[src/rtl/if_id_stage_reg_if.sv]
// Bundles the fetch-side inputs, hazard controls and decode-side outputs of the
// IF/ID stage register; the master drives the inputs and the slave is the register.
interface if_id_stage_reg_if #(
    parameter int unsigned XLEN = 32
);
    logic [XLEN-1:0] pc_i;
    logic [31:0]     instr_i;
    logic            instrReady_i;
    logic            bubble_i;
    logic            flush_i;
    logic [XLEN-1:0] pc_o;
    logic [XLEN-1:0] pcPlus4_o;
    logic [31:0]     instr_o;
    logic            valid_o;
    logic            pcWriteEn_o;
    logic            idExBubble_o;
    logic [1:0]      state_o;
    logic [31:0]     stallCount_o;

    modport master (
        output pc_i, instr_i, instrReady_i, bubble_i, flush_i,
        input  pc_o, pcPlus4_o, instr_o, valid_o, pcWriteEn_o, idExBubble_o,
               state_o, stallCount_o
    );

    modport slave (
        input  pc_i, instr_i, instrReady_i, bubble_i, flush_i,
        output pc_o, pcPlus4_o, instr_o, valid_o, pcWriteEn_o, idExBubble_o,
               state_o, stallCount_o
    );
endinterface

[src/rtl/if_id_stage_reg.sv]
// IF/ID pipeline register with flush/stall/fetch-wait control for the RV32IM pipeline.
// Define STALL_COUNTER_EN to build the saturating stall-cycle counter; otherwise it reads 0.
module if_id_stage_reg #(
    parameter int unsigned XLEN      = 32,
    parameter logic [31:0] NOP_INSTR = 32'h00000013
) (
    input logic              clk,
    input logic              rst,
    if_id_stage_reg_if.slave bus
);
    typedef enum logic [1:0] {
        RUN        = 2'd0,
        STALL      = 2'd1,
        FETCH_WAIT = 2'd2
    } state_e;

    state_e          state_q, state_d;
    logic [XLEN-1:0] pc_q, pc_d;
    logic [XLEN-1:0] pcPlus4_q, pcPlus4_d;
    logic [31:0]     instr_q, instr_d;
    logic            valid_q, valid_d;

    // Priority decode: flush beats a load-use bubble, which beats a missing fetch.
    always_comb begin
        pc_d      = pc_q;
        pcPlus4_d = pcPlus4_q;
        instr_d   = instr_q;
        valid_d   = valid_q;
        state_d   = state_q;
        if (bus.flush_i) begin
            pc_d      = bus.pc_i;
            pcPlus4_d = bus.pc_i + XLEN'(4);
            instr_d   = NOP_INSTR;
            valid_d   = 1'b0;
            state_d   = RUN;
        end else if (bus.bubble_i) begin
            state_d   = STALL;
        end else if (!bus.instrReady_i) begin
            instr_d   = NOP_INSTR;
            valid_d   = 1'b0;
            state_d   = FETCH_WAIT;
        end else begin
            pc_d      = bus.pc_i;
            pcPlus4_d = bus.pc_i + XLEN'(4);
            instr_d   = bus.instr_i;
            valid_d   = 1'b1;
            state_d   = RUN;
        end
    end

    always_ff @(posedge clk or posedge rst) begin
        if (rst) begin
            pc_q      <= '0;
            pcPlus4_q <= XLEN'(4);
            instr_q   <= NOP_INSTR;
            valid_q   <= 1'b0;
            state_q   <= RUN;
        end else begin
            pc_q      <= pc_d;
            pcPlus4_q <= pcPlus4_d;
            instr_q   <= instr_d;
            valid_q   <= valid_d;
            state_q   <= state_d;
        end
    end

    // While reset is held the PC stays frozen and ID/EX sees a bubble.
    assign bus.pcWriteEn_o  = !rst && (bus.flush_i || (!bus.bubble_i && bus.instrReady_i));
    assign bus.idExBubble_o = rst || bus.flush_i || bus.bubble_i;

    assign bus.pc_o      = pc_q;
    assign bus.pcPlus4_o = pcPlus4_q;
    assign bus.instr_o   = instr_q;
    assign bus.valid_o   = valid_q;
    assign bus.state_o   = state_q;

`ifdef STALL_COUNTER_EN
    logic [31:0] stallCount_q;
    logic        stallCycle;

    assign stallCycle = !bus.flush_i && (bus.bubble_i || !bus.instrReady_i);

    always_ff @(posedge clk or posedge rst) begin
        if (rst) begin
            stallCount_q <= '0;
        end else if (stallCycle && (stallCount_q != 32'hFFFF_FFFF)) begin
            stallCount_q <= stallCount_q + 32'd1;
        end
    end

    assign bus.stallCount_o = stallCount_q;
`else
    assign bus.stallCount_o = '0;
`endif
endmodule
[src/flat_wrapper.sv]
// flat-port wrapper written by rule: the top's interface ports become plain ports
module if_id_stage_reg_flat 
#(
    parameter int unsigned XLEN      = 32,
    parameter logic [31:0] NOP_INSTR = 32'h00000013
)
  (clk, rst, bus_pc_i, bus_instr_i, bus_instrReady_i, bus_bubble_i, bus_flush_i, bus_pc_o, bus_pcPlus4_o, bus_instr_o, bus_valid_o, bus_pcWriteEn_o, bus_idExBubble_o, bus_state_o, bus_stallCount_o);
  if_id_stage_reg_if #(.XLEN(XLEN)) bus_i ();
  input logic clk;
  input logic rst;
  input wire logic [$bits(bus_i.pc_i)-1:0] bus_pc_i;
  input wire logic [$bits(bus_i.instr_i)-1:0] bus_instr_i;
  input wire logic [$bits(bus_i.instrReady_i)-1:0] bus_instrReady_i;
  input wire logic [$bits(bus_i.bubble_i)-1:0] bus_bubble_i;
  input wire logic [$bits(bus_i.flush_i)-1:0] bus_flush_i;
  output wire logic [$bits(bus_i.pc_o)-1:0] bus_pc_o;
  output wire logic [$bits(bus_i.pcPlus4_o)-1:0] bus_pcPlus4_o;
  output wire logic [$bits(bus_i.instr_o)-1:0] bus_instr_o;
  output wire logic [$bits(bus_i.valid_o)-1:0] bus_valid_o;
  output wire logic [$bits(bus_i.pcWriteEn_o)-1:0] bus_pcWriteEn_o;
  output wire logic [$bits(bus_i.idExBubble_o)-1:0] bus_idExBubble_o;
  output wire logic [$bits(bus_i.state_o)-1:0] bus_state_o;
  output wire logic [$bits(bus_i.stallCount_o)-1:0] bus_stallCount_o;
  assign bus_i.pc_i = bus_pc_i;
  assign bus_i.instr_i = bus_instr_i;
  assign bus_i.instrReady_i = bus_instrReady_i;
  assign bus_i.bubble_i = bus_bubble_i;
  assign bus_i.flush_i = bus_flush_i;
  assign bus_pc_o = bus_i.pc_o;
  assign bus_pcPlus4_o = bus_i.pcPlus4_o;
  assign bus_instr_o = bus_i.instr_o;
  assign bus_valid_o = bus_i.valid_o;
  assign bus_pcWriteEn_o = bus_i.pcWriteEn_o;
  assign bus_idExBubble_o = bus_i.idExBubble_o;
  assign bus_state_o = bus_i.state_o;
  assign bus_stallCount_o = bus_i.stallCount_o;
  if_id_stage_reg #(.XLEN(XLEN), .NOP_INSTR(NOP_INSTR)) u_core (.clk(clk), .rst(rst), .bus(bus_i));
endmodule
[config.mk]
export PLATFORM = ihp-sg13g2
export DESIGN_NAME = if_id_stage_reg_flat
export DESIGN_NICKNAME = d
export VERILOG_FILES = /design/src/rtl/if_id_stage_reg_if.sv /design/src/rtl/if_id_stage_reg.sv /design/src/flat_wrapper.sv
export SDC_FILE = /design/constraint.sdc
export NUM_CORES = 1
export LEC_CHECK = 0
export BUFFER_PORTS_ARGS = -buffer_cell sg13g2_buf_2
export CAP_MARGIN = 20
export CORE_UTILIZATION = 50
export DETAILED_ROUTE_END_ITERATION = 8
export PLACE_DENSITY = 0.83
export SLEW_MARGIN = 20
export SYNTH_ARGS = -nofsm -noshare
export SYNTH_HDL_FRONTEND = slang
export SYNTH_SLANG_ARGS = --single-unit
[constraint.sdc]
create_clock -name clk -period 2.93 [get_ports clk]
set_input_delay 0.4395 -clock clk [delete_from_list [all_inputs] [get_ports clk]]
set_output_delay 0.4395 -clock clk [all_outputs]
set_load 0.03 [all_outputs]
# Yosys cells after proc, flatten, opt, wreduce, memory -nomap -nowiden
# Cells that the tools add are included.
[classes] add_sub_neg=1 n_eq_ne=1 n_mux=15 n_reduce_logical=9
[op_table] cell="$mux W32" n=9
[op_table] cell="$add A32 B3 Y32 const B" n=1
[op_table] cell="$mux W2" n=3
[op_table] cell="$logic_or A1 B1 Y1" n=3
[op_table] cell="$mux W1" n=3
[op_table] cell="$logic_and A1 B1 Y1" n=2
[op_table] cell="$logic_not A1 Y1" n=2
[op_table] cell="$ne A2 B1 Y1 const B" n=1
[op_table] cell="$reduce_and A2 Y1" n=1
[op_table] cell="$reduce_bool A2 Y1" n=1
[totals] reg_bits=99 inputBits=69 out_inout_bits=133 wordCells=31

# Logic depth before layout (Yosys ltp)
# Gate-level depths: netlist (run 1).
[logic_depth] ltp_word=4 ltp_mapped=7

# Worst setup path before layout (run 1)
# Ideal clock, no wire load.
[synth_path] kind="in2out" from="input port rst" to="output port bus_idExBubble_o" arrival_time_ns=2.447 required_time_ns=2.491 path_slack_ns=0.043 cell_stages=2 n_path_buf=0 path_cell_list="inv_1 nand2_1"
[synth_between] elab_chain_cells=2
[synth_rtl] element="start: declaration" line="flat_wrapper.sv:10" rtl="input logic rst;"
[synth_rtl] element="$logic_or A1 B1 Y1 (2 in series)" line="if_id_stage_reg.sv:69" rtl="assign bus.idExBubble_o = rst || bus.flush_i || bus.bubble_i;"
[synth_rtl] element="end: declaration" line="flat_wrapper.sv:21" rtl="output wire logic [$bits(bus_i.idExBubble_o)-1:0] bus_idExBubble_o;"
# Every way passes these cells.

# Worst setup path in the final report (run 1)
[layout_path] from="input port bus_instrReady_i" to="output port bus_pcWriteEn_o"
[layout_between] elab_chain_cells=3
[layout_rtl] element="start: declaration" line="flat_wrapper.sv:13" rtl="input wire logic [$bits(bus_i.instrReady_i)-1:0] bus_instrReady_i;"
[layout_rtl] element="$logic_and A1 B1 Y1" line="if_id_stage_reg.sv:68" rtl="assign bus.pcWriteEn_o = !rst && (bus.flush_i || (!bus.bubble_i && bus.instrReady_i));"
[layout_rtl] element="$logic_or A1 B1 Y1" line="if_id_stage_reg.sv:68"
[layout_rtl] element="$logic_and A1 B1 Y1" line="if_id_stage_reg.sv:68"
[layout_rtl] element="end: declaration" line="flat_wrapper.sv:20" rtl="output wire logic [$bits(bus_i.pcWriteEn_o)-1:0] bus_pcWriteEn_o;"
# Every way passes these cells.

==> results_dict.tcl, run 1 <==
set metrics [dict create \
    worstPathRequired_ps 2490 \
    place_ws_ps 1017 \
    fillCellCount 777 \
    setup.worst_path.end "bus_pcWriteEn_o" \
    cts_root_buffer "buf_4" \
    ctsResizeCount 0 \
    setup_viol 0 \
    avgSynthCellArea_um2 17.21 \
    fp.dieH_um 163.1 \
    pin_count 202 \
    synthCells 477 \
    reg2reg_from "u_core.bus.pcPlus4_o[20]" \
    clock_latency_ps 330 \
    grt_max_degree 17 \
    yosysTopAreaCellShare_pct 57.90 \
    vdd_drop_max_mv 5.989 \
    fin_area_um2 10350 \
    std_cell_rows 33 \
    dieWidth_um 163.1 \
    nets 754 \
    gp_congestion 0.5859 \
    maxCapViolations 0 \
    syn2layout_area_growth_pct 26.13 \
    cts.sinks 97 \
    cp_slowest_cell "nor2b_1" \
    rsz0062_at_grt "false" \
    synth_area_um2 8208 \
    fp.coreArea_um2 15930 \
    p_leak_nw 416.8 \
    synth_cell_types 28 \
    end_kind "primary output" \
    drt_iter0_drc 233 \
    cts_setup_buffers 0 \
    antenna_left 0 \
    cts_hold_buf 0 \
    finalMaxSlewViolations 0 \
    grt_overflow 0 \
    reg2reg_to "u_core.bus.pcPlus4_o[20]" \
    portBuffers 169 \
    timing.final.ws_setup_ps 1184 \
    cp.depth 5 \
    power_density_nw_per_um2 299.4 \
    relSlewSlack_pct 84.71 \
    n_antenna_cell 0 \
    drive_gt1_share_pct 26.93 \
    period_share_pct 59.60 \
    cts_tree "done" \
    clock_skew_ps 0 \
    first_global_vias 4230 \
    hold_class "in -> reg" \
    synth-main-ff-cell "dfrbpq_1" \
    synthTopCellsByArea "dfrbpq_1 (58%), o21ai_1 (5.7%), buf_1 (5.0%), inv_1 (4.3%), a22oi_1 (4.1%)" \
    synth_most_common_cell "dfrbpq_1" \
    yosysTopAreaCell "dfrbpq_1" \
    ys_seq_elements 97 \
    worst_slew_pin_slew_ps 383.5 \
    cpPeakStageDelay_ps 330 \
    crit_buf_inv 2 \
    crit_chain "buf_2 > nor2b_1 > nor2_1 > nor2_1 > buf_2" \
    grt_util_all_layers_pct 9.768 \
    hold_viol 0 \
    drt_first_pass_iters 4 \
    outcome "finished, violations left" \
    violations "max-fanout violations" \
    grt_pass1_wl_um 29280 \
    seq_area_frac_synth_pct 57.90 \
    clk_path_buf_depth 2 \
    wl_per_cell_um 27.87 \
    htree_levels 4 \
    wl_um 19450 \
    reg2regPathDepth 4 \
    drv_fanout 1 \
    timing.fmax_mhz 572.6 \
    vias_per_cell 5.772 \
    period_minus_slack_ps 1746 \
    multi_input_area_um2 2653 \
    vias 4029 \
    path_delay_family "simple AND/OR/NAND/NOR gates" \
    tns_ps 0 \
    cts_buffers 17 \
    crit_type "in -> out" \
    regArea_um2 4752 \
    tap_cells 0 \
    drcViolationCount 0 \
    die-area_um2 26610 \
    place_area_um2 9879 \
    critPathLaunchType "input port" \
    r2r_setup_slack_ps 2300 \
    start_util_pct 51.54 \
    yosys_warnings 1 \
    antenna_found_initial 0 \
    synthTopCellsByCount "dfrbpq_1 (97), inv_1 (65), buf_1 (56)" \
    crit_arrival_ps 1310 \
    path_clk_slew_ps 40 \
    cp-startpoint "bus_instrReady_i" \
    hpwlAfterDp_um 15980 \
    critPathMaxFanout 8 \
]
[report_power, final]
group	internal (mW)	switching (mW)	total, mW
sequential	1.89	0.0350	1.92
combinational	0.136	0.272	0.409
clock	0.427	0.340	0.767
[layer usage]
layer / vias up / global-route usage, % / wire length (um)
Metal1: 2077 / - / -
Metal2: 1858 / 23.53 / 9835
Metal3: 91 / 16.19 / 9255
Metal4: 3 / 0.1206 / 351
Metal5: - / 0 / 8
[sequential cells by signal (all words and copies together) (netlist names)]
signal,cells
u_core.bus.instr_o,32
u_core.bus.pcPlus4_o,32
u_core.bus.pc_o,30
u_core.bus.valid_o,1
u_core.bus.state_o,2
[metrics by stage]
stage | power, mW | hold WS [ps] | utilization, % | instances
2_1_floorplan | 2.188 | 262.5 | - | 508
3_3_place_gp | 2.337 | 272.7 | 62.03 | 666
3_5_place_dp | 2.349 | 277.1 | 62.03 | 666
4_1_cts | 3.116 | 234.2 | 65.00 | 698
5_1_grt | 3.206 | 212.7 | 65.00 | 698
6_report | 3.099 | 246.4 | 65.00 | 698
[layout make-up]
type                            instances  area share [%]
Timing Repair Buffer                  218           18.24
Clock inverter                         15          0.7886
Tie cell                               32           2.243
Inverter                               65           3.417
Sequential cell                        97           45.90
Clock buffer                           17           3.785
Multi-Input combinational cell        254           25.62
[worst min-delay path by stage]
| stage | from | to | slack (ps) | cells past startpoint |
|---|---|---|---|---|
| after CTS | bus_instr_i[4] | u_core.bus.instr_o[4] | 230 | 2 |
| after detailed placement | u_core.bus.pcPlus4_o[3] | u_core.bus.pcPlus4_o[3] | 280 | 2 |
| after global routing | bus_instr_i[4] | u_core.bus.instr_o[4] | 210 | 2 |
| after floorplan | u_core.bus.instr_o[0] | u_core.bus.instr_o[0] | 260 | 2 |
| after global placement | u_core.bus.pcPlus4_o[17] | u_core.bus.pcPlus4_o[17] | 270 | 2 |
| final | bus_instr_i[1] | u_core.bus.instr_o[1] | 250 | 2 |
[logic make-up (layout without fill, tap and decap cells)]
group / count (synthesis) / count (layout) / synth area share (%)
compound gates: 108 / 108 / 13.47
xor+xnor: 14 / 14 / 2.476
simple gates: 118 / 118 / 13.26
mux: 14 / 14 / 3.095
buf+inv: 125 / 315 / 9.705
flops: 97 / 97 / 57.90
other cells: 1 / 32 / 0.08843
[layout by cell type, fill, tap and decap left out, types with 3 or more instances in the layout]
cell type / n
a21o_1: 15
a21oi_1: 7
a221oi_1: 3
a22oi_1: 31
buf_1: 49
buf_2: 169
buf_8: 16
dfrbpq_1: 97
inv_1: 80
mux2_1: 14
nand2_1: 38
nand3_1: 20
nand4_1: 19
nor2_1: 11
nor2b_1: 4
nor3_1: 5
nor4_1: 7
o21ai_1: 52
or4_1: 4
tielo: 32
xnor2_1: 12
Note: power is estimated with default switching activity, not from simulation.
==> run 2, diff against run 1 <==
CORE_UTILIZATION = 45   (was 50)
PLACE_DENSITY = 0.78   (was 0.83)
clock period = 1.6 ns   (was 2.93 ns; I/O delays follow)
==> run 2 against run 1 <==
The run still ends with max-fanout violations unresolved. Flip-flop and latch count unchanged. Final cell count increased by 1.3%. Clock skew unchanged. Utilization is 6.1 points lower. Non-clock buffer count grew 9. Largest cell class unchanged. Highest routed layer unchanged.
==> results_dict.tcl, run 2 (synthesized netlist as in run 1, its figures left out) <==
set metrics [dict create \
    cts_setup_buffers 0 \
    wl_metal2_um 10030 \
    syn2layout_area_growth_pct 27.67 \
    vdd_drop_max_mv 7.862 \
    first_global_vias 4208 \
    drive_gt1_share_pct 27.72 \
    nets 763 \
    regArea_um2 4752 \
    wl_um 19970 \
    grt_pass1_wl_um 29570 \
    hpwlAfterDp_um 16210 \
    worst_slew_pin_slew_ps 381.9 \
    dr_wl_metal3_um 9294 \
    period_minus_slack_ps 1197 \
    maxCapViolations 0 \
    path_clk_slew_ps 40 \
    wl_per_cell_um 28.25 \
    layout_common_cells "buf_2 (173), dfrbpq_1 (97), inv_1 (79)" \
    htree_levels 4 \
    std_cell_rows 35 \
    drt_first_pass_iters 5 \
    dieWidth_um 170.1 \
    violations "max-fanout violations" \
    drt_iter0_drc 297 \
    p_leak_nw 520.8 \
    placedCellCount 675 \
    start_util_pct 46.16 \
    n_antenna_cell 0 \
    antenna_left 0 \
    wl_metal4_um 630 \
    timing.final.ws_setup_ps 403.3 \
    ctsResizeCount 0 \
    grt_overflow 0 \
    reg2reg_from "u_core.bus.pcPlus4_o[20]" \
    vias_per_cell 5.829 \
    fp.dieH_um 170.1 \
    fp.coreArea_um2 17780 \
    setup_viol 0 \
    tns_ps 0 \
    crit_type "in -> out" \
    power_density_nw_per_um2 543.4 \
    multi_input_area_um2 2653 \
    critPathLaunchType "input port" \
    clock_latency_ps 330 \
    antenna_found_initial 0 \
    cts_hold_buf 0 \
    outcome "finished, violations left" \
    clock_skew_ps 0 \
    grt_max_degree 17 \
    hold_path.startpoint "bus_instr_i[0]" \
    maxUsedRoutingLayer "Metal5" \
    cts_buffers 17 \
    vias 4121 \
    relSlewSlack_pct 84.77 \
    hold_class "in -> reg" \
    crit_arrival_ps 960 \
    cts.sinks 97 \
    worstPathRequired_ps 1360 \
    place_ws_ps 158.0 \
    final_common_cell "buf_2" \
    cts_tree "done" \
    stdcell_count 707 \
    pin_count 202 \
    period_share_pct 74.79 \
    cts_root_buffer "buf_4" \
    finalMaxSlewViolations 0 \
    min_path_cells 2 \
    portBuffers 169 \
    tap_cells 0 \
    clk_path_buf_depth 2 \
    cp-startpoint "bus_instrReady_i" \
    grt_util_all_layers_pct 9.047 \
    reg2regPathDepth 4 \
    gp_congestion 0.5468 \
    die-area_um2 28920 \
    end_kind "primary output" \
    fillCellCount 936 \
    rsz0062_at_grt "false" \
    timing.fmax_mhz 835.7 \
    drv_fanout 1 \
    critPathMaxFanout 8 \
    drcViolationCount 0 \
    hold_viol 0 \
]
## run 2: cell types whose count changed in the layout (fill, tap and decap cells not counted)
cell   previous run  this run
inv_1            80        79
buf_1            49        51
buf_8            16        19
buf_2           169       173
inv_4             0         1
## run 2: layout make-up
cell class / instances / area share, %
Clock buffer: 17 / 3.740
Clock inverter: 15 / 0.7791
Inverter: 65 / 3.428
Multi-Input combinational cell: 254 / 25.31
Sequential cell: 97 / 45.34
Tie cell: 32 / 2.216
Timing Repair Buffer: 227 / 19.18
## run 2: path summary, 6_finish.rpt
path / slack (ps) / endpoint
hold / removal: 60 / u_core.bus.instr_o[0]
setup / recovery: 400 / bus_pcWriteEn_o
min in group asynchronous: 150 / u_core.bus.pc_o[31]
setup reg to reg: 960 / u_core.bus.pcPlus4_o[20]
max in group asynchronous: 910 / u_core.bus.pcPlus4_o[25]
hold reg to reg: 290 / u_core.bus.pcPlus4_o[12]
## run 2: metal layers
metal,vias to the layer above,track usage (%)
Metal1,2089,-
Metal4,5,0.01577
Metal3,127,14.69
Metal5,-,0
Metal2,1900,22.26
## run 2: worst max-delay path, stage by stage
cell and delay, ps:
buf_2 90, nor2b_1 150, nor2_1 90, buf_8 100, buf_2 110, nor2_1 60, buf_2 120
## run 2: power breakdown
| part | total (mW) | switching [mW] | internal, mW |
|---|---|---|---|
| Clock | 1.41 | 0.630 | 0.782 |
| Sequential | 3.52 | 0.0640 | 3.46 |
| Combinational | 0.760 | 0.504 | 0.256 |
## run 2: stage by stage
stage | total power [mW] | utilization (%) | instance area (um2) | hold WS (ps)
final | 5.695 | 58.94 | 10480 | 56.77
after global routing | 5.894 | 58.94 | 10480 | 32.07
after CTS | 5.723 | 58.94 | 10480 | 44.02
after detailed placement | 4.315 | 56.28 | 10010 | 279.6
after global placement | 4.297 | 56.28 | 10010 | 273.8
after floorplan | 3.993 | - | 8439 | 262.5
==> run 3, diff against run 2 <==
clock period = 0.95 ns   (was 1.6 ns; I/O delays follow)
==> run 3 against run 2 <==
The run still ends with max-fanout violations unresolved. Die area unchanged. Register-to-register slack got worse by 670 ps. Via count up 13%. Clock skew did not move. Wire length is 14% higher. Clock power is 71% higher. Final area is 13% higher. Utilization increased by 7.7 points. Power up 73%. Setup slack worse by 350 ps. Critical endpoint unchanged. Largest cell class unchanged. Largest power group unchanged.
==> results_dict.tcl, run 3 (synthesized netlist as in run 1, its figures left out) <==
set metrics [dict create \
    std_cell_rows 35 \
    crit_type "in -> out" \
    cp_slowest_cell "nor2b_2" \
    first_global_vias 4723 \
    layout_common_cells "buf_2 (194), dfrbpq_1 (97), inv_1 (79)" \
    syn2layout_area_growth_pct 44.36 \
    hold_class "in -> reg" \
    n_antenna_cell 0 \
    crit_arrival_ps 750 \
    drv_fanout 1 \
    drive_gt1_share_pct 31.46 \
    grt_max_degree 17 \
    grt_util_all_layers_pct 10.68 \
    path_delay_family "buffers and inverters" \
    critPathMaxFanout 8 \
    drcViolationCount 0 \
    htree_levels 4 \
    grt_overflow 0 \
    critPathLaunchType "input port" \
    violations "max-fanout violations" \
    power_density_nw_per_um2 831.7 \
    timing.fmax_mhz 1121 \
    cts_root_buffer "buf_4" \
    end_kind "primary output" \
    fp.dieH_um 170.1 \
    cts_tree "done" \
    vias 4657 \
    cts_buffers 17 \
    crit_buf_inv 4 \
    tns_ps 0 \
    grt_pass1_wl_um 34280 \
    hpwlAfterDp_um 17190 \
    p_leak_nw 471.9 \
    rsz0062_at_grt "false" \
    timing.hold.ws_ps 27.74 \
    outcome "finished, violations left" \
    worst_slew_pin_slew_ps 236.6 \
    hold_viol 0 \
    portBuffers 169 \
    clk_path_buf_depth 2 \
    antenna_found_initial 0 \
    cpPeakStageDelay_ps 120 \
    die-area_um2 28920 \
    clock_skew_ps 0 \
    vdd_drop_max_mv 14.75 \
    fp.coreArea_um2 17780 \
    gp_congestion 0.5681 \
    crit_chain "buf_2 > nor2b_2 > nor2_2 > buf_8 > buf_8 > nor2_2 > buf_2" \
    pin_count 202 \
    cts_setup_buffers 0 \
    period_share_pct 93.88 \
    tap_cells 0 \
    path_clk_slew_ps 40 \
    wl_per_cell_um 28.44 \
    drt_iter0_drc 319 \
    finalMaxSlewViolations 0 \
    cts.sinks 97 \
    start_util_pct 46.16 \
    period_minus_slack_ps 891.9 \
    final_common_cell "buf_2" \
    maxCapViolations 0 \
    wl_um 22780 \
    drt_first_pass_iters 5 \
    nets 857 \
    clock_latency_ps 340 \
    worstPathRequired_ps 810 \
    antenna_left 0 \
    dieWidth_um 170.1 \
    vias_per_cell 5.814 \
    relSlewSlack_pct 90.57 \
    setup_viol 0 \
]
[run 3: changes by cell type in the layout (fill, tap and decap cells not counted), sizes merged]
cell         delta
dlygate4sd3    +29
buf            +65
[run 3: area by class of cell]
| cell class | instances | area [um2] |
|---|---|---|
| Clock inverter | 15 | 81.65 |
| Timing Repair Buffer | 321 | 3348 |
| Multi-Input combinational cell | 254 | 2685 |
| Clock buffer | 17 | 391.9 |
| Tie cell | 32 | 232.2 |
| Fill cell | 805 | 5931 |
| Inverter | 65 | 359.3 |
| Sequential cell | 97 | 4752 |
[run 3: power breakdown]
part	internal [mW]	total (mW)	switching, mW
clock	1.32	2.41	1.09
combinational	0.608	1.51	0.905
sequential	5.82	5.93	0.111
[run 3: layer usage]
layer   GRT usage [%]  wire length [um]  up-vias
Metal1              -                 -     2285
Metal2          27.56             11550     2147
Metal3          15.61              9719      219
Metal4         0.9618              1470        6
Metal5              0                40        -
[run 3: through the flow]
step	instance area (um2)	setup WS [ps]	instances	power [mW]	utilization, %
after global placement	10900	-197.1	740	7.366	61.30
after CTS	11850	59.51	801	9.892	66.64
after floorplan	8470	-76.96	508	6.728	-
final	11850	58.12	801	9.855	66.64
after global routing	11850	8.858	801	10.20	66.64
after detailed placement	10900	-241.4	740	7.408	61.30
[run 3: path summary, 6_finish.rpt]
check,start,end,slack [ps],cells past startpoint
max reg2reg,u_core.bus.pcPlus4_o[20],u_core.bus.pcPlus4_o[20],290,4
min,bus_instr_i[8],u_core.bus.instr_o[8],30,3
max in group asynchronous,rst,u_core.bus.pc_o[12],530,4
max,bus_instrReady_i,bus_pcWriteEn_o,60,7
min in group asynchronous,rst,u_core.bus.pcPlus4_o[3],150,3
min reg2reg,u_core.bus.pcPlus4_o[12],u_core.bus.pcPlus4_o[12],290,2
[run 3: repair_timing]
item | CTS | global route
resized for setup | 1 | 0
hold buffers | 29 | 0
hold endpoints to repair | 28 | 0
setup endpoints to repair | 1 | 0
[run 3: worst reg2reg max path, stage delays in order, from the launching register on]
cell	delay (ps)
dfrbpq_1	190
inv_1	60
nand3_1	100
o21ai_1	70
nand3b_1	110
